## src/rtl/sram_array.sv

```systemverilog
// sram_array: single-port synchronous SRAM built from an async-clear register array.
// One access per clock: write when i_write=1, otherwise read. Read-first on writes,
// one-cycle registered read data, out-of-range addresses read 0 and drop writes.
module sram_array #(
    parameter int ADDR_WIDTH = 4,
    parameter int DATA_WIDTH = 34,
    parameter int DEPTH      = 32
) (
    input  logic                  i_clk,
    input  logic                  i_rst_n,
    input  logic [ADDR_WIDTH-1:0] i_addr,
    input  logic                  i_write,
    input  logic [DATA_WIDTH-1:0] i_data,
    output logic [DATA_WIDTH-1:0] o_data
);

    // Implemented depth is capped by what the address bus can reach.
    localparam int ADDR_SPAN = 2 ** ADDR_WIDTH;
    localparam int IMPL_DEPTH = (DEPTH < ADDR_SPAN) ? DEPTH : ADDR_SPAN;

    logic [DATA_WIDTH-1:0] mem_q [IMPL_DEPTH];
    logic [DATA_WIDTH-1:0] mem_d [IMPL_DEPTH];
    logic [DATA_WIDTH-1:0] data_q;
    logic [DATA_WIDTH-1:0] data_d;

    // Address decode over implemented words only; unmatched addresses read 0 and
    // write nothing. An X on i_write falls to the read branch, so no write occurs.
    always_comb begin
        data_d = '0;
        for (int k = 0; k < IMPL_DEPTH; k++) begin
            mem_d[k] = mem_q[k];
            if (i_addr == ADDR_WIDTH'(k)) begin
                data_d = mem_q[k];
                if (i_write) begin
                    mem_d[k] = i_data;
                end
            end
        end
    end

    // Array and output register; reset clears every word and the read data at once.
    always_ff @(posedge i_clk or negedge i_rst_n) begin
        if (!i_rst_n) begin
            for (int k = 0; k < IMPL_DEPTH; k++) begin
                mem_q[k] <= '0;
            end
            data_q <= '0;
        end else begin
            for (int k = 0; k < IMPL_DEPTH; k++) begin
                mem_q[k] <= mem_d[k];
            end
            data_q <= data_d;
        end
    end

    assign o_data = data_q;

endmodule

```

## config.mk

```make
export PLATFORM = asap7
export DESIGN_NAME = sram_array
export DESIGN_NICKNAME = d
export VERILOG_FILES = /design/src/rtl/sram_array.sv
export SDC_FILE = /design/constraint.sdc
export NUM_CORES = 1
export LEC_CHECK = 0
export BUFFER_PORTS_ARGS = -buffer_cell BUFx2_ASAP7_75t_R
export CAP_MARGIN = 10
export CORE_MARGIN = 2
export CORE_UTILIZATION = 30
export CORNER = BC
export CTS_CLUSTER_SIZE = 28
export DETAILED_ROUTE_END_ITERATION = 8
export PLACE_DENSITY = 0.54
export SYNTH_ARGS = -nofsm -noshare
export SYNTH_HDL_FRONTEND = slang
export SYNTH_SLANG_ARGS = --single-unit
export TNS_END_PERCENT = 30
```

## constraint.sdc

```tcl
# times in ps, capacitances in fF
create_clock -name i_clk -period 310 [get_ports i_clk]
set_input_delay 15.5 -clock i_clk [delete_from_list [all_inputs] [get_ports i_clk]]
set_output_delay 15.5 -clock i_clk [all_outputs]
set_load 0.5 [all_outputs]
```

==> impl_metrics.tcl, run 1 <==
set metrics [dict create \
    cts_sinks 578 \
    yosys.area_share.simple 0.155 \
    skew_ps 9.88 \
    viasPerCell 7.74 \
    dp_slack_ps 10.5 \
    firstDrtPassIters 5 \
    syn2layout_area_growth_pct 14.6 \
    synth-async-reset-ratio 1.00 \
    slew_headroom 0.454 \
    status "finished clean" \
    coreArea_um2 1330 \
    total_power_mw 7.95 \
    fmax_mhz 4150 \
    postCtsSetupBuffers 0 \
    m2_usage 0.194 \
    cp.required_ps 371 \
    fill_cells 6156 \
    insertion_delay_ps 83 \
    setup_viol 0 \
    drtAntennaViolNets 0 \
    worst-setup-path-type "in2reg" \
    drt_iter0_drc 709 \
    yosysSeqAreaShare 0.542 \
    critical_path.max_stage_delay_ps 45 \
    port-buffer-count 74 \
    fin_crit_ps 241 \
    yosysUniqueCellTypes 31 \
    slowest_stage "INVx2" \
    synth_comb_area_leader "compound AO/OA/AOI/OAI gates" \
    synth_xor_area_frac 0 \
    peakVddDrop_mv 7.74 \
    synth_seq_cells 578 \
    leakage_nw 213 \
    timing.hold.ws_ps 5.94 \
    die_y_um 40.7 \
    cts_tree "done" \
    end_kind "flop" \
    grt_max_degree 70 \
    netlist_instances 2579 \
    grt_pass1_vias 24176 \
    io_pins 75 \
    cts_buffer_depth 3 \
    worst-path-buf-inv 3 \
    wirelength_um 11200 \
    synthTopCellsByArea "DFFASRHQNx1, AO21x1, NOR2x1, BUFx2, OAI22x1" \
    vias 28288 \
    cts_made_buffers 30 \
    crit_arrival_ps 302 \
    worstSetupStartpointType "primary input" \
    setup_slack_ps 68.9 \
    synthAdderAreaFrac 0 \
    die_x_um 40.7 \
    synth_compound_area_frac 0.252 \
    synth_common_cells "AO21x1, DFFASRHQNx1, NOR2x1, BUFx2, OA21x2" \
    startpoint "i_addr[0]" \
    synth.top_cell.area_share 0.542 \
    drive_gt1_frac 0.208 \
    cts_root_buf "BUFx8" \
    num_rows 135 \
    synthMostInstantiatedCell "AO21x1" \
    grt_busiest_layer "M2" \
    antenna_cells 0 \
    grt_use_m3 0.160 \
    slew_violations 0 \
    rsz0062_at_grt "no" \
    cts_resized 0 \
    ys.flop_type "DFFASRHQNx1" \
    power_density_nw_per_um2 17200 \
    grt_pass1_wl_um 16100 \
    htreeDepth 1 \
    grtUsagem4 0.0151 \
    synth.avg_cell_area_um2 0.157 \
    crit_path_max_fanout 28 \
    finalHoldViolCount 0 \
    path_cells "BUFx2, INVx2, AND2x2, NAND2x1, BUFx6f, OA21x2, OAI22x1, OR4x1" \
    overflow 0 \
    fin_crit_sh 0.778 \
    track_usage 0.0782 \
    dp_hpwl_um 7040 \
    tightestPinTransition_ps 175 \
    routedWlPerCell_um 3.06 \
    yosys_warnings 1 \
    initial_utilization 0.303 \
    reg2reg_from "mem_q[486]" \
    hp-class "in2async" \
    dpl_cell_area_um2 437 \
    clkSlewWorstSetupHoldPaths_ps 15 \
    place_congestion 0.555 \
    netlist_area_um2 404 \
    fin_area_um2 463 \
    drc 0 \
    cap_violations 0 \
    setup_tns_ps 0 \
    crit_family "buffers and inverters" \
    fin_nets 3334 \
    dieArea_um2 1660 \
    yosysTopAreaCell "DFFASRHQNx1" \
]
==> cell families (layout without fill, tap and decap cells) <==
| logic type | after synthesis | after routing |
|---|---|---|
| AO/OA/AOI/OAI | 1007 | 1007 |
| buffers and inverters | 285 | 445 |
| flip-flops | 578 | 578 |
| other | 1 | 578 |
| AND/OR/NAND/NOR | 708 | 708 |
==> metal layers <==
metal	wire length, um	part of all wire
M2	4530	0.41
M3	5440	0.49
M4	974	0.087
M5	226	0.020
M6	0	0
M7	0	0
==> layout make-up <==
class	instances	area, um^2	area share
timing repair buffer	348	29.3	0.0632
tap	338	9.86	0.0213
tie	578	25.3	0.0546
multi-input combinational	1715	164	0.355
inverter	42	1.90	0.00409
clock inverter	10	1.06	0.00230
sequential	578	219	0.473
clock buffer	45	12.1	0.0261
==> timing repair <==
item | CTS | global route
hold endpoints to repair | 1124 | 0
hold buffers | 174 | 0
endpoints found under the setup margin | 0 | 0
==> state kept, by name (all words and copies together), names as in the netlist <==
| name | cells |
|---|---|
| mem_q | 544 |
| o_data | 34 |
==> worst paths after layout <==
kind	depth (start not counted)	slack, ps	to
setup reg to reg	6	131	o_data[10]
setup / recovery	8	69	o_data[0]
hold / removal	5	6	o_data[29]
min in group i_clk	5	9	mem_q[42]
hold reg to reg	2	49	o_data[9]
max in group asynchronous	6	166	mem_q[250]
==> stage by stage <==
step	instances	util
floorplan	3156	-
global placement	3425	0.328
detailed placement	3425	0.328
CTS	3654	0.347
global route	3654	0.347
finish	3654	0.347
==> cells in the final DEF (no fill, tap or decap) <==
cell            n
AO21x1        681
DFFASRHQNx1   578
TIEHIx1       578
NOR2x1        553
BUFx2         249
OA21x2        110
OAI22x1        87
BUFx3          60
AND2x2         50
BUFx6f         40
INVx1          38
OA22x2         31
OR3x1          30
OR4x1          29
BUFx16f        28
OA222x2        26
OA211x2        22
AOI21x1        20
OA33x2         19
NAND2x1        15
OR2x2          14
BUFx8          10
AND3x2          7
BUFx12          6
INVx3           6
AO221x1         5
INVx2           4
AOI22x1         4
INVx5           3
AND3x1          2
NOR2x2          2
OR3x2           2
AND4x1          2
OAI21x1         2
NAND2x2         1
OR5x1           1
CKINVDCx5p33    1
==> report_power, final <==
group	leakage, nW	switching (mW)	internal (mW)	total (mW)
Sequential	68.0	0.540	3.41	3.95
Clock	12.6	1.02	1.12	2.15
Combinational	133	0.808	1.05	1.86
==> worst register-to-register path: stages (launching register included) <==
cell         delay, ps
DFFASRHQNx1         45
AND2x2              19
AO21x1              15
OA33x2              26
AO221x1             22
OA211x2             28
OAI21x1             10
(Power assumes the default switching activity.)
==> run 2: changes to the inputs <==
--- a/config.mk
+++ b/config.mk
@@ -5,6 +5,7 @@
 export SDC_FILE = /design/constraint.sdc
 export NUM_CORES = 1
 export LEC_CHECK = 0
+export ABC_AREA = 1
 export BUFFER_PORTS_ARGS = -buffer_cell BUFx2_ASAP7_75t_R
 export CAP_MARGIN = 10
 export CORE_MARGIN = 2
==> constraint.sdc (replaced) <==
# times in ps, capacitances in fF
create_clock -name i_clk -period 244 [get_ports i_clk]
set_input_delay 12.2 -clock i_clk [delete_from_list [all_inputs] [get_ports i_clk]]
set_output_delay 12.2 -clock i_clk [all_outputs]
set_load 0.5 [all_outputs]
==> run 2 against run 1 <==
Effect of this change: critical path depth grew 2; die area is 6.9% higher; non-clock buffer count is 48 higher; routed wire length shrank 1.4%; core utilization increased by 0.17 points; synthesized cell count rose by 12%; area after synthesis increased by 7.6%; via count grew 3.8%; worst hold slack better by 1.9 ps; highest routed layer unchanged; cell count rose by 11%; clock power up 27%.
==> impl_metrics.tcl, run 2 <==
set metrics [dict create \
    grt_max_degree 69 \
    crit_path_max_fanout 23 \
    setup_viol 0 \
    largest_register_ffs 544 \
    htreeDepth 1 \
    skew_ps 8.82 \
    status "finished clean" \
    yosysUniqueCellTypes 27 \
    fmax_mhz 4630 \
    synth_seq_cells 578 \
    yosysSeqAreaShare 0.504 \
    slew_headroom 0.290 \
    peakVddDrop_mv 16.2 \
    fin_nets 3704 \
    startpoint "i_addr[0]" \
    clkSlewWorstSetupHoldPaths_ps 17 \
    synthTopCellsByArea "DFFASRHQNx1, NOR2x1, AO21x1, NAND3x1, NAND2x1" \
    cts_root_buf "BUFx8" \
    whs_endpoint "mem_q[8]" \
    ys.flop_type "DFFASRHQNx1" \
    reg2reg_from "mem_q[542]" \
    path_depth 10 \
    port-buffer-count 74 \
    viasPerCell 7.27 \
    finalHoldViolCount 0 \
    grt_busiest_layer "M2" \
    track_usage 0.0730 \
    final_cell_mix "DFFASRHQNx1, TIEHIx1, NOR2x1" \
    drive_gt1_frac 0.184 \
    end_kind "flop" \
    r2r-end "o_data[32]" \
    syn2layout_area_growth_pct 15.2 \
    setup_tns_ps 0 \
    cp.required_ps 308 \
    overflow 0 \
    rsz0062_at_grt "no" \
    path_cells "BUFx2, BUFx2, AND2x4, BUFx3, AND2x4, INVx2, BUFx6f, OAI21x1, AOI21x1, OAI21x1" \
    reg2reg_depth 9 \
    die_y_um 42.1 \
    synthMostInstantiatedCell "DFFASRHQNx1" \
    slew_violations 0 \
    insertion_delay_ps 83 \
    wirelength_um 11000 \
    drc 0 \
    grt_use_m3 0.143 \
    holdCritStartpoint "i_data[8]" \
    drtAntennaViolNets 0 \
    yosysTopAreaCell "DFFASRHQNx1" \
    ctsHoldBuffers 185 \
    critical_path.max_stage_delay_ps 30 \
    die_x_um 42.1 \
    cts_resized 0 \
    worst-path-buf-inv 5 \
    cts_tree "done" \
    coreArea_um2 1440 \
    io_pins 75 \
    dp_hpwl_um 7230 \
    routedWlPerCell_um 2.73 \
    finalNonFillerCells 4038 \
    crit_arrival_ps 280 \
    r2r_slack_ps 81 \
    crit_family "buffers and inverters" \
    placed_cells 3796 \
    drt_iter0_drc 610 \
    synth.avg_cell_area_um2 0.150 \
    hp-class "in2reg" \
    power_density_nw_per_um2 20000 \
    dieArea_um2 1770 \
    netlist_area_um2 435 \
    worst-setup-path-type "in2reg" \
    fin_crit_ps 216 \
    cap_violations 0 \
    grt_pass1_wl_um 16100 \
    firstDrtPassIters 4 \
    m2_usage 0.192 \
    initial_utilization 0.303 \
    cts_made_buffers 31 \
    regMostFlops "mem_q" \
    synth_common_cells "DFFASRHQNx1, NOR2x1, AO21x1, INVx1, BUFx2" \
    antenna_cells 0 \
    worstSetupStartpointType "primary input" \
    fin_crit_sh 0.885 \
    cts_buffer_depth 3 \
    slowest_stage "BUFx3" \
    tightestPinTransition_ps 227 \
    place_congestion 0.560 \
    worstHoldPathCells 6 \
    netlist_instances 2891 \
    grt_pass1_vias 25088 \
    postCtsSetupBuffers 0 \
    leakage_nw 238 \
    cts_sinks 578 \
    num_rows 140 \
    grtUsagem4 0.0131 \
    synth.top_cell.area_share 0.504 \
    synth-async-reset-ratio 1.00 \
    yosys_warnings 1 \
    vias 29365 \
]
## run 2: logic make-up after synthesis
| family | after synthesis | synth area share |
|---|---|---|
| and+or+nand+nor | 999 | 0.232 |
| buffers and inverters | 448 | 0.0626 |
| DFF | 578 | 0.504 |
| AOI/OAI and AO/OA | 865 | 0.201 |
| other | 1 | 0.000101 |
## run 2: area by class of cell
class                      count  area (um^2)
multi-input combinational   1864          189
inverter                     214         9.51
tap                          351         10.2
clock buffer                  46         12.0
timing repair buffer         396         34.5
tie                          578         25.3
sequential                   578          219
clock inverter                11         1.18
fill                        6697          936
## run 2: stage by stage
step / hold WS [ps] / setup WS (ps) / utilization / cell area (um^2) / total power [mW]
after global placement: 18.4 / 5.80 / 0.330 / 474 / 7.25
after floorplan: -4.70 / 53.2 / - / 460 / 6.84
after global routing: 4.47 / 40.3 / 0.349 / 501 / 10.3
after CTS: 0.00819 / 53.2 / 0.349 / 501 / 10.1
final: 7.83 / 28.1 / 0.349 / 501 / 10.0
after detailed placement: 18.1 / -5.28 / 0.330 / 474 / 7.25
## run 2: worst min-delay path: stages
cell,delay [ps]
BUFx2,10
BUFx2,12
BUFx2,12
BUFx2,12
BUFx2,23
AO21x1,22
## run 2: worst max path at each step
stage	end
floorplan	o_data[14]
global placement	o_data[32]
detailed placement	o_data[8]
CTS	o_data[32]
global route	o_data[15]
finish	o_data[2]
## run 2: where the power goes
part           total, mW  switching, mW  internal (mW)
sequential          4.91          0.640           4.27
clock               2.73           1.31           1.42
combinational       2.40           1.16           1.24
## run 2: layer usage
layer  vias to the layer above  wire length [um]
M1                       10402                 -
M2                       17431              4760
M3                        1417              5210
M4                         115               894
M5                           0               153
M6                           0                 0
M7                           -                 0
